--- config.mk ---
export PLATFORM = asap7
export DESIGN_NAME = idex_hazard_stage_flat
export DESIGN_NICKNAME = d
export VERILOG_FILES = /design/src/rtl/idex_hazard_stage_pkg.sv /design/src/rtl/idex_hazard_stage_if.sv /design/src/rtl/idex_hazard_stage_sat_counter.sv /design/src/rtl/idex_hazard_stage.sv /design/src/flat_wrapper.sv
export SDC_FILE = /design/constraint.sdc
export NUM_CORES = 1
export LEC_CHECK = 0
export BUFFER_PORTS_ARGS = -buffer_cell BUFx2_ASAP7_75t_R
export CELL_PAD_IN_SITES_DETAIL_PLACEMENT = 1
export CELL_PAD_IN_SITES_GLOBAL_PLACEMENT = 1
export CORE_ASPECT_RATIO = 2
export CORE_MARGIN = 2.5
export CORE_UTILIZATION = 43
export CORNER = TC
export CTS_CLUSTER_DIAMETER = 5
export DETAILED_ROUTE_END_ITERATION = 16
export PLACE_DENSITY_LB_ADDON = 0.1
export SLEW_MARGIN = 20
export SYNTH_ARGS = -nofsm -noshare
export SYNTH_HDL_FRONTEND = slang
export SYNTH_SLANG_ARGS = --single-unit
--- constraint.sdc ---
# times in ps, capacitances in fF
create_clock -name clk -period 569 [get_ports clk]
set_clock_uncertainty 15 [all_clocks]
set_input_delay 113.8 -clock clk [delete_from_list [all_inputs] [get_ports clk]]
set_output_delay 113.8 -clock clk [all_outputs]
set_load 5 [all_outputs]
--- src/rtl/idex_hazard_stage_pkg.sv ---
// Purpose: shared types and defaults for the LEGv8 ID/EX stage (control bundle, ALUOp codes, widths).
// Latency: n/a (types and constants only).
// Backpressure: n/a.
package idex_hazard_stage_pkg;

    localparam int DATA_W_DEF = 64;   // operand / immediate width
    localparam int REG_W_DEF  = 5;    // register-number width
    localparam int ZR_IDX     = 31;   // XZR, never a load-use source
    localparam int CNT_W_DEF  = 32;   // performance counter width
    localparam int CTRL_W     = 9;

    // ALUOp encodings produced by the main decoder
    typedef enum logic [1:0] {
        ALUOP_LDST  = 2'b00,
        ALUOP_CBZ   = 2'b01,
        ALUOP_RTYPE = 2'b10
    } aluop_e;

    // Field order matches the flat 9-bit bus:
    // {RegWrite,MemRead,MemWrite,MemtoReg,ALUSrc,Branch,Uncond,ALUOp[1:0]}
    typedef struct packed {
        logic       reg_write;
        logic       mem_read;
        logic       mem_write;
        logic       mem_to_reg;
        logic       alu_src;
        logic       branch;
        logic       uncond;
        logic [1:0] alu_op;
    } ctrl_t;

    localparam ctrl_t CTRL_NOP = '0;

endpackage

--- src/rtl/idex_hazard_stage_if.sv ---
// Purpose: ID-side instruction bundle into the ID/EX stage and registered EX-side bundle out of it.
// Latency: n/a (wires only).
// Backpressure: none on the bus itself; stalls are signalled by the stage's pc_write/ifid_write.
// Ports: master = decode side (drives id_*, reads ex_*); slave = ID/EX stage (reads id_*, drives ex_*).
interface idex_hazard_stage_if
    import idex_hazard_stage_pkg::*;
#(
    parameter int DATA_W = DATA_W_DEF,
    parameter int REG_W  = REG_W_DEF
);

    // decode side
    logic              id_valid;
    logic [REG_W-1:0]  id_rn;
    logic [REG_W-1:0]  id_rm;        // already Reg2Loc-muxed
    logic [REG_W-1:0]  id_rd;
    logic              id_uses_rm;
    logic [DATA_W-1:0] id_rd1;
    logic [DATA_W-1:0] id_rd2;
    logic [DATA_W-1:0] id_imm;
    ctrl_t             id_ctrl;

    // execute side (IDEX_Register*)
    logic              ex_valid;
    logic [REG_W-1:0]  ex_rn;
    logic [REG_W-1:0]  ex_rm;
    logic [REG_W-1:0]  ex_rd;
    logic [DATA_W-1:0] ex_rd1;
    logic [DATA_W-1:0] ex_rd2;
    logic [DATA_W-1:0] ex_imm;
    ctrl_t             ex_ctrl;

    modport master (
        output id_valid, id_rn, id_rm, id_rd, id_uses_rm, id_rd1, id_rd2, id_imm, id_ctrl,
        input  ex_valid, ex_rn, ex_rm, ex_rd, ex_rd1, ex_rd2, ex_imm, ex_ctrl
    );

    modport slave (
        input  id_valid, id_rn, id_rm, id_rd, id_uses_rm, id_rd1, id_rd2, id_imm, id_ctrl,
        output ex_valid, ex_rn, ex_rm, ex_rd, ex_rd1, ex_rd2, ex_imm, ex_ctrl
    );

endinterface

--- src/rtl/idex_hazard_stage_sat_counter.sv ---
// Purpose: event counter that sticks at all-ones instead of wrapping.
// Latency: count visible 1 cycle after inc.
// Backpressure: none; inc is sampled every cycle.
// Ports: clk, clr_n (async active-low clear), inc (count this cycle), cnt (current value).
module idex_hazard_stage_sat_counter #(
    parameter int CNT_W = 32
) (
    input  logic             clk,
    input  logic             clr_n,
    input  logic             inc,
    output logic [CNT_W-1:0] cnt
);

    localparam logic [CNT_W-1:0] ONE = {{(CNT_W-1){1'b0}}, 1'b1};

    logic [CNT_W-1:0] cnt_q;
    logic [CNT_W-1:0] cnt_d;

    always_comb begin
        cnt_d = cnt_q;
        if (inc && (cnt_q != '1)) begin
            cnt_d = cnt_q + ONE;
        end
    end

    always_ff @(posedge clk or negedge clr_n) begin
        if (!clr_n) begin
            cnt_q <= '0;
        end else begin
            cnt_q <= cnt_d;
        end
    end

    assign cnt = cnt_q;

endmodule

--- src/rtl/idex_hazard_stage.sv ---
// Purpose: LEGv8 ID/EX pipeline register with load-use detection, branch flush and stall/flush counters.
// Latency: 1 cycle ID->EX; hazard_stall/pc_write/ifid_write are combinational.
// Backpressure: freeze holds the whole stage; a load-use holds PC and IF/ID for exactly one bubble.
// Ports: clk, rst_n, freeze, flush; idex (slave: id_* in, ex_* out); pc_write, ifid_write,
//        hazard_stall; stall_cnt, flush_cnt (saturating).
module idex_hazard_stage
    import idex_hazard_stage_pkg::*;
#(
    parameter int DATA_W = DATA_W_DEF,
    parameter int REG_W  = REG_W_DEF,
    parameter int ZR     = ZR_IDX,
    parameter int CNT_W  = CNT_W_DEF
) (
    input  logic                clk,
    input  logic                rst_n,
    input  logic                freeze,
    input  logic                flush,
    idex_hazard_stage_if.slave  idex,
    output logic                pc_write,
    output logic                ifid_write,
    output logic                hazard_stall,
    output logic [CNT_W-1:0]    stall_cnt,
    output logic [CNT_W-1:0]    flush_cnt
);

    logic              ex_valid_q, ex_valid_d;
    logic [REG_W-1:0]  ex_rn_q,    ex_rn_d;
    logic [REG_W-1:0]  ex_rm_q,    ex_rm_d;
    logic [REG_W-1:0]  ex_rd_q,    ex_rd_d;
    logic [DATA_W-1:0] ex_rd1_q,   ex_rd1_d;
    logic [DATA_W-1:0] ex_rd2_q,   ex_rd2_d;
    logic [DATA_W-1:0] ex_imm_q,   ex_imm_d;
    ctrl_t             ex_ctrl_q,  ex_ctrl_d;

    logic load_in_ex;
    logic hazard;

    // A load writing XZR produces nothing a consumer could wait for.
    assign load_in_ex = ex_valid_q && ex_ctrl_q.mem_read && (ex_rd_q != REG_W'(ZR));

    // Rm only matters for instructions that actually read it; I-type carries a stale Rm field.
    assign hazard = load_in_ex && idex.id_valid &&
                    ((ex_rd_q == idex.id_rn) ||
                     (idex.id_uses_rm && (ex_rd_q == idex.id_rm)));

    // Flush outranks everything: the consumer is being squashed upstream too, so the front end
    // must keep moving to fetch the branch target.
    assign hazard_stall = hazard && !flush && !freeze;
    assign pc_write     = flush || (!freeze && !hazard);
    assign ifid_write   = pc_write;

    always_comb begin
        ex_valid_d = ex_valid_q;
        ex_rn_d    = ex_rn_q;
        ex_rm_d    = ex_rm_q;
        ex_rd_d    = ex_rd_q;
        ex_rd1_d   = ex_rd1_q;
        ex_rd2_d   = ex_rd2_q;
        ex_imm_d   = ex_imm_q;
        ex_ctrl_d  = ex_ctrl_q;

        if (flush || hazard_stall) begin
            // Squash or bubble: an all-zero entry, so MemRead drops and the hazard
            // cannot re-fire against the same consumer next cycle.
            ex_valid_d = 1'b0;
            ex_rn_d    = '0;
            ex_rm_d    = '0;
            ex_rd_d    = '0;
            ex_rd1_d   = '0;
            ex_rd2_d   = '0;
            ex_imm_d   = '0;
            ex_ctrl_d  = CTRL_NOP;
        end else if (!freeze) begin
            ex_valid_d = idex.id_valid;
            ex_rn_d    = idex.id_rn;
            ex_rm_d    = idex.id_rm;
            ex_rd_d    = idex.id_rd;
            ex_rd1_d   = idex.id_rd1;
            ex_rd2_d   = idex.id_rd2;
            ex_imm_d   = idex.id_imm;
            ex_ctrl_d  = idex.id_valid ? idex.id_ctrl : CTRL_NOP;
        end
    end

    always_ff @(posedge clk or negedge rst_n) begin
        if (!rst_n) begin
            ex_valid_q <= 1'b0;
            ex_rn_q    <= '0;
            ex_rm_q    <= '0;
            ex_rd_q    <= '0;
            ex_rd1_q   <= '0;
            ex_rd2_q   <= '0;
            ex_imm_q   <= '0;
            ex_ctrl_q  <= CTRL_NOP;
        end else begin
            ex_valid_q <= ex_valid_d;
            ex_rn_q    <= ex_rn_d;
            ex_rm_q    <= ex_rm_d;
            ex_rd_q    <= ex_rd_d;
            ex_rd1_q   <= ex_rd1_d;
            ex_rd2_q   <= ex_rd2_d;
            ex_imm_q   <= ex_imm_d;
            ex_ctrl_q  <= ex_ctrl_d;
        end
    end

    assign idex.ex_valid = ex_valid_q;
    assign idex.ex_rn    = ex_rn_q;
    assign idex.ex_rm    = ex_rm_q;
    assign idex.ex_rd    = ex_rd_q;
    assign idex.ex_rd1   = ex_rd1_q;
    assign idex.ex_rd2   = ex_rd2_q;
    assign idex.ex_imm   = ex_imm_q;
    assign idex.ex_ctrl  = ex_ctrl_q;

    // Freeze is not a stall event, and a flush suppresses the stall count.
    idex_hazard_stage_sat_counter #(.CNT_W(CNT_W)) u_stall_cnt (
        .clk   (clk),
        .clr_n (rst_n),
        .inc   (hazard_stall),
        .cnt   (stall_cnt)
    );

    idex_hazard_stage_sat_counter #(.CNT_W(CNT_W)) u_flush_cnt (
        .clk   (clk),
        .clr_n (rst_n),
        .inc   (flush),
        .cnt   (flush_cnt)
    );

endmodule

--- src/flat_wrapper.sv ---
// flat-port wrapper written by rule: the top's interface ports become plain ports
module idex_hazard_stage_flat import idex_hazard_stage_pkg::*;
#(
    parameter int DATA_W = DATA_W_DEF,
    parameter int REG_W  = REG_W_DEF,
    parameter int ZR     = ZR_IDX,
    parameter int CNT_W  = CNT_W_DEF
)
  (clk, rst_n, freeze, flush, pc_write, ifid_write, hazard_stall, stall_cnt, flush_cnt, idex_id_valid, idex_id_rn, idex_id_rm, idex_id_rd, idex_id_uses_rm, idex_id_rd1, idex_id_rd2, idex_id_imm, idex_id_ctrl, idex_ex_valid, idex_ex_rn, idex_ex_rm, idex_ex_rd, idex_ex_rd1, idex_ex_rd2, idex_ex_imm, idex_ex_ctrl);
  idex_hazard_stage_if #(.DATA_W(DATA_W), .REG_W(REG_W)) idex_i ();
  input  logic clk;
  input  logic rst_n;
  input  logic freeze;
  input  logic flush;
  output logic pc_write;
  output logic ifid_write;
  output logic hazard_stall;
  output logic [CNT_W-1:0] stall_cnt;
  output logic [CNT_W-1:0] flush_cnt;
  input wire logic [$bits(idex_i.id_valid)-1:0] idex_id_valid;
  input wire logic [$bits(idex_i.id_rn)-1:0] idex_id_rn;
  input wire logic [$bits(idex_i.id_rm)-1:0] idex_id_rm;
  input wire logic [$bits(idex_i.id_rd)-1:0] idex_id_rd;
  input wire logic [$bits(idex_i.id_uses_rm)-1:0] idex_id_uses_rm;
  input wire logic [$bits(idex_i.id_rd1)-1:0] idex_id_rd1;
  input wire logic [$bits(idex_i.id_rd2)-1:0] idex_id_rd2;
  input wire logic [$bits(idex_i.id_imm)-1:0] idex_id_imm;
  input wire logic [$bits(idex_i.id_ctrl)-1:0] idex_id_ctrl;
  output wire logic [$bits(idex_i.ex_valid)-1:0] idex_ex_valid;
  output wire logic [$bits(idex_i.ex_rn)-1:0] idex_ex_rn;
  output wire logic [$bits(idex_i.ex_rm)-1:0] idex_ex_rm;
  output wire logic [$bits(idex_i.ex_rd)-1:0] idex_ex_rd;
  output wire logic [$bits(idex_i.ex_rd1)-1:0] idex_ex_rd1;
  output wire logic [$bits(idex_i.ex_rd2)-1:0] idex_ex_rd2;
  output wire logic [$bits(idex_i.ex_imm)-1:0] idex_ex_imm;
  output wire logic [$bits(idex_i.ex_ctrl)-1:0] idex_ex_ctrl;
  assign idex_i.id_valid = idex_id_valid;
  assign idex_i.id_rn = idex_id_rn;
  assign idex_i.id_rm = idex_id_rm;
  assign idex_i.id_rd = idex_id_rd;
  assign idex_i.id_uses_rm = idex_id_uses_rm;
  assign idex_i.id_rd1 = idex_id_rd1;
  assign idex_i.id_rd2 = idex_id_rd2;
  assign idex_i.id_imm = idex_id_imm;
  assign idex_i.id_ctrl = idex_id_ctrl;
  assign idex_ex_valid = idex_i.ex_valid;
  assign idex_ex_rn = idex_i.ex_rn;
  assign idex_ex_rm = idex_i.ex_rm;
  assign idex_ex_rd = idex_i.ex_rd;
  assign idex_ex_rd1 = idex_i.ex_rd1;
  assign idex_ex_rd2 = idex_i.ex_rd2;
  assign idex_ex_imm = idex_i.ex_imm;
  assign idex_ex_ctrl = idex_i.ex_ctrl;
  idex_hazard_stage #(.DATA_W(DATA_W), .REG_W(REG_W), .ZR(ZR), .CNT_W(CNT_W)) u_core (.clk(clk), .rst_n(rst_n), .freeze(freeze), .flush(flush), .idex(idex_i), .pc_write(pc_write), .ifid_write(ifid_write), .hazard_stall(hazard_stall), .stall_cnt(stall_cnt), .flush_cnt(flush_cnt));
endmodule
Word level (Yosys, flattened, before mapping)
Index checks and enable logic that the tools add are counted.
{ "totals": {"regBits": 281, "latchBits": 0, "ramBits": 0, "mem_bits_ro": 0, "input_bits": 222, "output_inout_bits": 284, "wordCells": 58, "memories": 0} }
{ "op_classes": {"add_sub_neg": 2, "multipliers": 0, "div_mod_pow": 0, "order_cmp": 0, "eq_ne": 6, "shift": 0, "n_mux": 17, "bitwise_logic": 0, "n_reduce_logical": 16} }
{ "ops": {"columns": ["op", "count"], "rows": [
  ["2-to-1 mux 64 bit", 6],
  ["adder 32 x 1 -> 32 bit (second input constant)", 2],
  ["!= test 32 bit (second input constant)", 2],
  ["2-to-1 mux 5 bit", 6],
  ["2-to-1 mux 9 bit", 3],
  ["equality test 5 bit", 2],
  ["logical AND 1 bit", 10],
  ["!= test 5 bit (second input constant)", 1],
  ["zero test 1 bit", 3],
  ["logical OR 1 bit", 3],
  ["2-to-1 mux 1 bit", 2],
  ["!= test 2 x 1 -> 1 bit (second input constant)", 1]
]} }

Depth between registers and ports, before layout
Gate-level depths: netlist of run 1.
{ "depth": {"ltp_word": 8, "ltp_mapped": 9, "depth_no_buf": 6} }

Hierarchy
Synthesis of run 1 repeated with hierarchy kept, for this count alone.
{ "unflattened": {"cells_unflattened": 1578, "hier_area_um2": 222.389} }
{ "by_module_without_submodules": {"columns": ["module", "n_inst", "cells_each", "area_each_um2"], "rows": [
  ["idex_hazard_stage", 1, 1224, 171.067],
  ["idex_hazard_stage_sat_counter", 2, 177, 25.661]
]} }

Worst setup path after synthesis of run 1
OpenSTA, ideal clock, no wires.
{ "synth_timing": {"kind": "input to output", "start": "in idex_id_rn[1]", "end": "out pc_write", "arrival_ps": 277.4, "slack_ps": 162.8, "path_stages": 5, "path_cell_list": "XOR2x2 AND5x1 AO21x1 AOI21x1 BUFx2"} }
{ "synth_via": {"elab_chain_cells": 6} }
{ "synth_lines": {"columns": ["element", "line_no", "text"], "rows": [
  ["start: declaration", "flat_wrapper.sv:21", "input wire logic [$bits(idex_i.id_rn)-1:0] idex_id_rn;"],
  ["equality test 5 bit", "idex_hazard_stage.sv:43", "((ex_rd_q == idex.id_rn) ||"],
  ["logical OR 1 bit", "idex_hazard_stage.sv:43", null],
  ["logical AND 1 bit", "idex_hazard_stage.sv:42", "assign hazard = load_in_ex && idex.id_valid &&"],
  ["zero test 1 bit", "idex_hazard_stage.sv:49", "assign pc_write = flush || (!freeze && !hazard);"],
  ["logical AND 1 bit", "idex_hazard_stage.sv:49", null],
  ["logical OR 1 bit", "idex_hazard_stage.sv:49", null],
  ["end: declaration", "flat_wrapper.sv:15", "output logic pc_write;"]
]} }
Every way passes these cells.

Final worst setup path of run 1
{ "layout_timing": {"start": "reg u_core.ex_rd_q[1] (netlist: u_core.idex.ex_rd[1])", "end": "out hazard_stall"} }
{ "layout_via": {"elab_chain_cells": 6} }
{ "layout_lines": {"columns": ["element", "line_no", "text"], "rows": [
  ["start: declaration", "idex_hazard_stage.sv:29", "logic [REG_W-1:0] ex_rd_q, ex_rd_d;"],
  ["start signal: assignment", "idex_hazard_stage.sv:99", "ex_rd_q <= ex_rd_d;"],
  ["!= test 5 bit or equality test 5 bit (tied branches)", "idex_hazard_stage.sv:39, idex_hazard_stage.sv:44", null],
  ["logical AND 1 bit (on tied branches)", "idex_hazard_stage.sv:39, idex_hazard_stage.sv:44", null],
  ["logical AND 1 bit or logical OR 1 bit (tied branches)", "idex_hazard_stage.sv:42, idex_hazard_stage.sv:43", null],
  ["logical AND 1 bit *", "idex_hazard_stage.sv:42", null],
  ["logical AND 1 bit * (2 in a row)", "idex_hazard_stage.sv:48", "assign hazard_stall = hazard && !flush && !freeze;"],
  ["end: declaration", "flat_wrapper.sv:17", "output logic hazard_stall;"]
]} }
Every way passes the cells marked *; elsewhere a longest branch is shown, timed or not.

==> results of run 1 <==
[metrics by stage]
step | power, mW | setup WS [ps] | utilization [%] | hold slack [ps] | cell area, µm²
after CTS | 1.36 | 90.6 | 59.7 | 10.6 | 237
final | 1.35 | 95.4 | 60.0 | 3.26 | 238
after global routing | 1.39 | 81.1 | 60.0 | 1.53 | 238
after floorplan | 0.617 | 163 | - | 41.3 | 186
after global placement | 0.707 | 97.7 | 56.4 | 44.3 | 224
after detailed placement | 0.711 | 98.5 | 56.4 | 45.8 | 224
[registers in the layout, indices dropped and copies added (netlist names)]
register / cells
u_core.idex.ex_imm: 64
u_core.idex.ex_rn: 5
u_core.idex.ex_rd2: 64
u_core.idex.ex_rm: 5
u_core.idex.ex_valid: 1
u_core.idex.ex_rd1: 64
u_core.idex.ex_rd: 5
u_core.idex.ex_ctrl: 9
u_core.u_stall_cnt.cnt: 32
u_core.u_flush_cnt.cnt: 32
[placed cells by master (no fill, tap or decap), types with 11 or more instances in the layout]
master / n
AO32x1: 216
OR3x1: 38
BUFx16f: 27
INVx1: 286
XNOR2x2: 45
DFFASRHQNx1: 281
AND2x2: 15
TIEHIx1: 281
OR5x1: 11
OR4x1: 26
BUFx2: 505
[final timing paths]
check | startpoint | endpoint | slack, ps
min in group clk | idex_id_imm[36] | u_core.idex.ex_imm[36] | 15
max in group asynchronous | rst_n | u_core.idex.ex_rd1[0] | 374
hold reg to reg | u_core.u_stall_cnt.cnt[31] | u_core.u_stall_cnt.cnt[31] | 44
setup / recovery | u_core.idex.ex_rd[1] | hazard_stall | 95
hold / removal | rst_n | u_core.idex.ex_imm[16] | 3
setup reg to reg | u_core.u_stall_cnt.cnt[6] | u_core.u_stall_cnt.cnt[13] | 121
[logic make-up (layout without fill, tap and decap cells)]
logic type	count (synthesis)	in the layout
buffers and inverters	364	856
DFF	281	281
AOI/OAI and AO/OA	241	241
and+or+nand+nor	122	122
xor gates and xnor gates	55	55
other	1	281
[critical path, cell delays in order (launching register included)]
cell and delay (ps):
DFFASRHQNx1 74, XOR2x2 41, AND5x1 46, AO21x1 28
NAND2x1 16, INVx1 11, BUFx2 28
[area by class of cell]
type | count | area [µm²]
tap | 208 | 6.07
multi-input combinational | 418 | 48.4
clock inverter | 18 | 3.35
clock buffer | 34 | 9.56
fill | 2887 | 159
timing repair buffer | 517 | 39.4
tie | 281 | 12.3
inverter | 287 | 12.6
sequential | 281 | 107
[layer usage]
layer,up-vias,global-route usage (%),routed length (µm)
M1,4878,-,-
M2,7849,21.3,1920
M3,1205,17.9,2380
M4,180,10.6,1340
M5,2,2.74,242
M6,0,0,3
M7,-,0,0
[power by group]
part	total [mW]	switching [mW]	internal, mW
clock	0.649	0.274	0.375
combinational	0.255	0.162	0.0927
sequential	0.450	0.0170	0.432
==> metrics.csv, run 1 <==
metric;value;unit
synthTopCellsByArea;DFFASRHQNx1, AO32x1, INVx1, XNOR2x2, BUFx2;
fin_nets;2036;
rsz0062_at_grt;no;
syn2layout_area_growth;37.5;%
fin_crit_sh;83.2;%
grt_first_pass_wirelength;8390;µm
synth_comb_area_leader;compound AO/OA/AOI/OAI gates;
drive_gt1_share;35.6;%
leakagePower;165;nW
portBuffers;505;
start_util;43.6;%
synth_seq_cells;281;
setup_viol;0;
synth.cells.most_frequent;INVx1, DFFASRHQNx1, AO32x1;
cts_hold_buf;0;
synth-xor-area-share;5.09;%
dr.first_iter.drc_count;452;
htreeDepth;1;
synthFlopType;DFFASRHQNx1;
io_pins;506;
power_density;5680;nW/µm²
clk_latency;97;ps
wire_per_inst;2.88;µm
hold_class;in -> async;
ys_seq_area_share;61.5;%
std_cell_rows;104;
maxCapViolCount;0;
dieArea;641;µm²
cts_setup_buffers;0;
cts_resized;0;
yosysMostFrequentCell;INVx1;
yosysWarnings;1;
critPathLaunchType;flip-flop;
postSynth.asyncResetShare;100;%
timing.fmax;2.11;GHz
die_w;19.2;µm
syn-mean-instance-area;0.163;µm²
cts_tree;done;
wl;5890;µm
post-place-cells;1989;
arrival;345;ps
fin_crit;474;ps
die_h;33.4;µm
clkSinkCount;281;
drc;0;
final_antenna_net_count;0;
final_cells;2044;
ir_worst_vdd;2.22;mV
cts-root-buf;BUFx8;
gr-total-overflow;0;
grt_usage;10.5;%
finalSetupTns;0;ps
status;finished, final reports clean;
cp.required;440;ps
relSlewSlack;10.7;%
synth_compound_area_share;16.1;%
cts_buffers;28;
grt_max_degree;209;
drv_slew;0;
synth_area;173;µm²
synthCells;1064;
dr_total_vias;14114;
clkSlewWorstSetupHoldPaths;13;ps
first_pass_iters;4;
hold_viol;0;
ff2ff_path_depth;7;
cp_max_fo;4;
synth_cell_type_count;27;
cts_buffer_depth;3;
core_area;397;µm²
dp_hpwl;4510;µm
vias_per_cell;6.91;
synthAdderAreaFrac;0;%
tightest_slew;286;ps
antenna-diode-count;0;
worstSetupPathType;reg -> out;
synth.top_cell.area_share;61.5;%
gp_congestion;0.556;
yosysTopAreaCell;DFFASRHQNx1;
synth-simple-area-share;6.71;%
cp-end-kind;output pin;
grt_pass1_vias;13114;
Note: power is estimated with default switching activity, not from simulation.
==> inputs of run 2 (changes only) <==
--- a/config.mk
+++ b/config.mk
@@ -5,12 +5,13 @@
 export SDC_FILE = /design/constraint.sdc
 export NUM_CORES = 1
 export LEC_CHECK = 0
+export ABC_AREA = 1
 export BUFFER_PORTS_ARGS = -buffer_cell BUFx2_ASAP7_75t_R
 export CELL_PAD_IN_SITES_DETAIL_PLACEMENT = 1
 export CELL_PAD_IN_SITES_GLOBAL_PLACEMENT = 1
 export CORE_ASPECT_RATIO = 2
 export CORE_MARGIN = 2.5
-export CORE_UTILIZATION = 43
+export CORE_UTILIZATION = 38
 export CORNER = TC
 export CTS_CLUSTER_DIAMETER = 5
 export DETAILED_ROUTE_END_ITERATION = 16
==> constraint.sdc (replaced) <==
# times in ps, capacitances in fF
create_clock -name clk -period 430 [get_ports clk]
set_clock_uncertainty 15 [all_clocks]
set_input_delay 86 -clock clk [delete_from_list [all_inputs] [get_ports clk]]
set_output_delay 86 -clock clk [all_outputs]
set_load 5 [all_outputs]
==> metrics.csv, run 2 <==
metric;value;unit
synth.top_cell.area_share;48.9;%
fin_crit_sh;103;%
final_antenna_net_count;0;
drv_slew;0;
hold_viol;0;
grt_first_pass_wirelength;10900;µm
first_pass_iters;4;
final_common_cell;BUFx2;
vias_per_cell;6.41;
clkSlewWorstSetupHoldPaths;17;ps
fin_ws;-11.6;ps
fillers;4092;
wl;7470;µm
crit_path_end;hazard_stall;
worstReg2RegEnd;u_core.idex.ex_imm[41];
std_cell_rows;124;
synthFlopType;DFFASRHQNx1;
post-place-cells;2444;
ys_seq_area_share;48.9;%
syn2layout_area_growth;39.1;%
grt_usage;10.2;%
synth_seq_cells;281;
cts_buffers;30;
synthCells;1454;
worstReg2RegStart;u_core.idex.ex_rd[1];
relSlewSlack;35.1;%
cp-end-kind;output pin;
grt_pass1_vias;17316;
wire_per_inst;2.73;µm
die_w;21.9;µm
violations;negative setup slack;
dp_hpwl;5590;µm
cts_buffer_depth;3;
synth_cell_type_count;30;
fin_crit;442;ps
die_h;38.9;µm
yosysWarnings;1;
drc;0;
clkSinkCount;281;
io_pins;506;
layout_common_cells;BUFx2, INVx1, DFFASRHQNx1, TIEHIx1, NAND2x1;
cp_max_fo;4;
clk_latency;104;ps
cts_tree;done;
hold_class;in -> reg;
synth.cells.most_frequent;INVx1, DFFASRHQNx1, NAND2x1;
synthTopCellsByArea;DFFASRHQNx1, OAI22x1, NAND2x1, INVx1, OAI21x1;
fin_nets;2687;
arrival;341;ps
antenna-diode-count;0;
yosysMostFrequentCell;INVx1;
cp.required;329;ps
synth_area;218;µm²
setup_viol;3;
cts-root-buf;BUFx8;
yosysTopAreaCell;DFFASRHQNx1;
tightest_slew;208;ps
worst-r2r-setup-slack;12;ps
drive_gt1_share;37.4;%
power_density;6540;nW/µm²
ff2ff_path_depth;9;
status;finished with violations;
gp_congestion;0.560;
syn-mean-instance-area;0.150;µm²
leakagePower;214;nW
dieArea;853;µm²
regArea;107;µm²
startpoint;u_core.idex.ex_rd[2];
critPathLaunchType;flip-flop;
dr_total_vias;17541;
dr.first_iter.drc_count;322;
portBuffers;505;
start_util;38.6;%
final_cells;2737;
core_area;564;µm²
final_util;53.7;%
ir_worst_vdd;4.04;mV
worstSetupPathType;reg -> out;
postSynth.asyncResetShare;100;%
maxCapViolCount;0;
htreeDepth;1;
grt_max_degree;72;
timing.fmax;2.26;GHz
rsz0062_at_grt;yes;
multiInputGateArea;90.5;µm²
gr-total-overflow;0;
-- run 2: cell count changes after synthesis, moves of 12 or more --
| cell | change |
|---|---|
| OR4x1 | -24 |
| OR3x1 | -37 |
| XOR2x2 | +36 |
| INVx2 | +12 |
| BUFx2 | -19 |
| OAI22x1 | +207 |
| AO32x1 | -216 |
| OAI21x1 | +66 |
| XNOR2x2 | -40 |
| AND3x1 | +23 |
| BUFx6f | +16 |
| NAND2x1 | +261 |
| NOR2x1 | +73 |
-- run 2: worst min path at each step --
stage | slack (ps) | from | depth (start not counted) | endpoint
3_3_place_gp | 42 | u_core.idex.ex_rd2[24] | 1 | u_core.idex.ex_rd2[24]
5_1_grt | 0.2 | idex_id_rd1[17] | 4 | u_core.idex.ex_rd1[17]
3_5_place_dp | 42 | u_core.idex.ex_rd1[2] | 1 | u_core.idex.ex_rd1[2]
4_1_cts | 0.1 | idex_id_rd1[4] | 4 | u_core.idex.ex_rd1[4]
2_1_floorplan | 41 | u_core.idex.ex_imm[0] | 1 | u_core.idex.ex_imm[0]
6_report | 6 | idex_id_rd1[24] | 4 | u_core.idex.ex_rd1[24]
-- run 2: critical path, stage by stage, from the launching register on --
cell	delay [ps]
DFFASRHQNx1	77
XOR2x2	44
AND3x1	26
NAND2x1	11
AOI21x1	27
NAND2x2	19
INVx2	12
BUFx6f	19
-- run 2: cell families (layout without fill, tap and decap cells) --
family	after synthesis	count (layout)	synth area share [%]
other	1	281	0.0201
buffers and inverters	387	1142	9.64
and+or+nand+nor	430	430	18.7
DFF	281	281	48.9
AOI/OAI and AO/OA	303	303	19.0
xor gates and xnor gates	52	52	3.83
-- run 2: area by class of cell --
type,count,share of cell area [%]
tie cells,281,4.05
well taps,248,2.39
multi-input cells,785,29.8
repair buffers,781,19.5
flip-flops and latches,281,35.1
inverters,305,4.52
clock buffers,38,3.48
clock inverters,18,1.07
-- run 2: timing repair --
item	4_1_cts	5_1_grt
setup endpoints to repair	3	3
pin swaps	1	4
resized for setup	4	3
setup buffers	10	1
hold buffers	223	3
endpoints found under the hold margin	267	3
-- run 2: metrics by stage --
stage | TNS (ps) | instance area (µm²) | setup slack, ps | hold WS [ps] | power, mW
6_report | -30.6 | 303 | -11.6 | 6.44 | 1.98
2_1_floorplan | 0 | 230 | 53.2 | 40.9 | 0.889
3_3_place_gp | 0 | 272 | 42.2 | 42.5 | 1.03
4_1_cts | -39.9 | 303 | -18.6 | 0.132 | 2.00
3_5_place_dp | 0 | 272 | 41.5 | 42.4 | 1.03
5_1_grt | -72.0 | 303 | -25.8 | 0.209 | 2.05
-- run 2: per-layer routing --
metal / routed length (µm) / track usage (%) / vias up
M1: - / - / 6313
M2: 2360 / 18.9 / 9748
M3: 3570 / 20.8 / 1210
M4: 1130 / 6.94 / 270
M5: 399 / 3.50 / 0
M6: 0 / 0 / 0
M7: 0 / 0 / -
-- run 2: power breakdown --
part | switching [mW] | leakage, nW | internal, mW
clock network | 0.378 | 19.0 | 0.542
registers | 0.0415 | 43.1 | 0.563
logic | 0.293 | 152 | 0.165
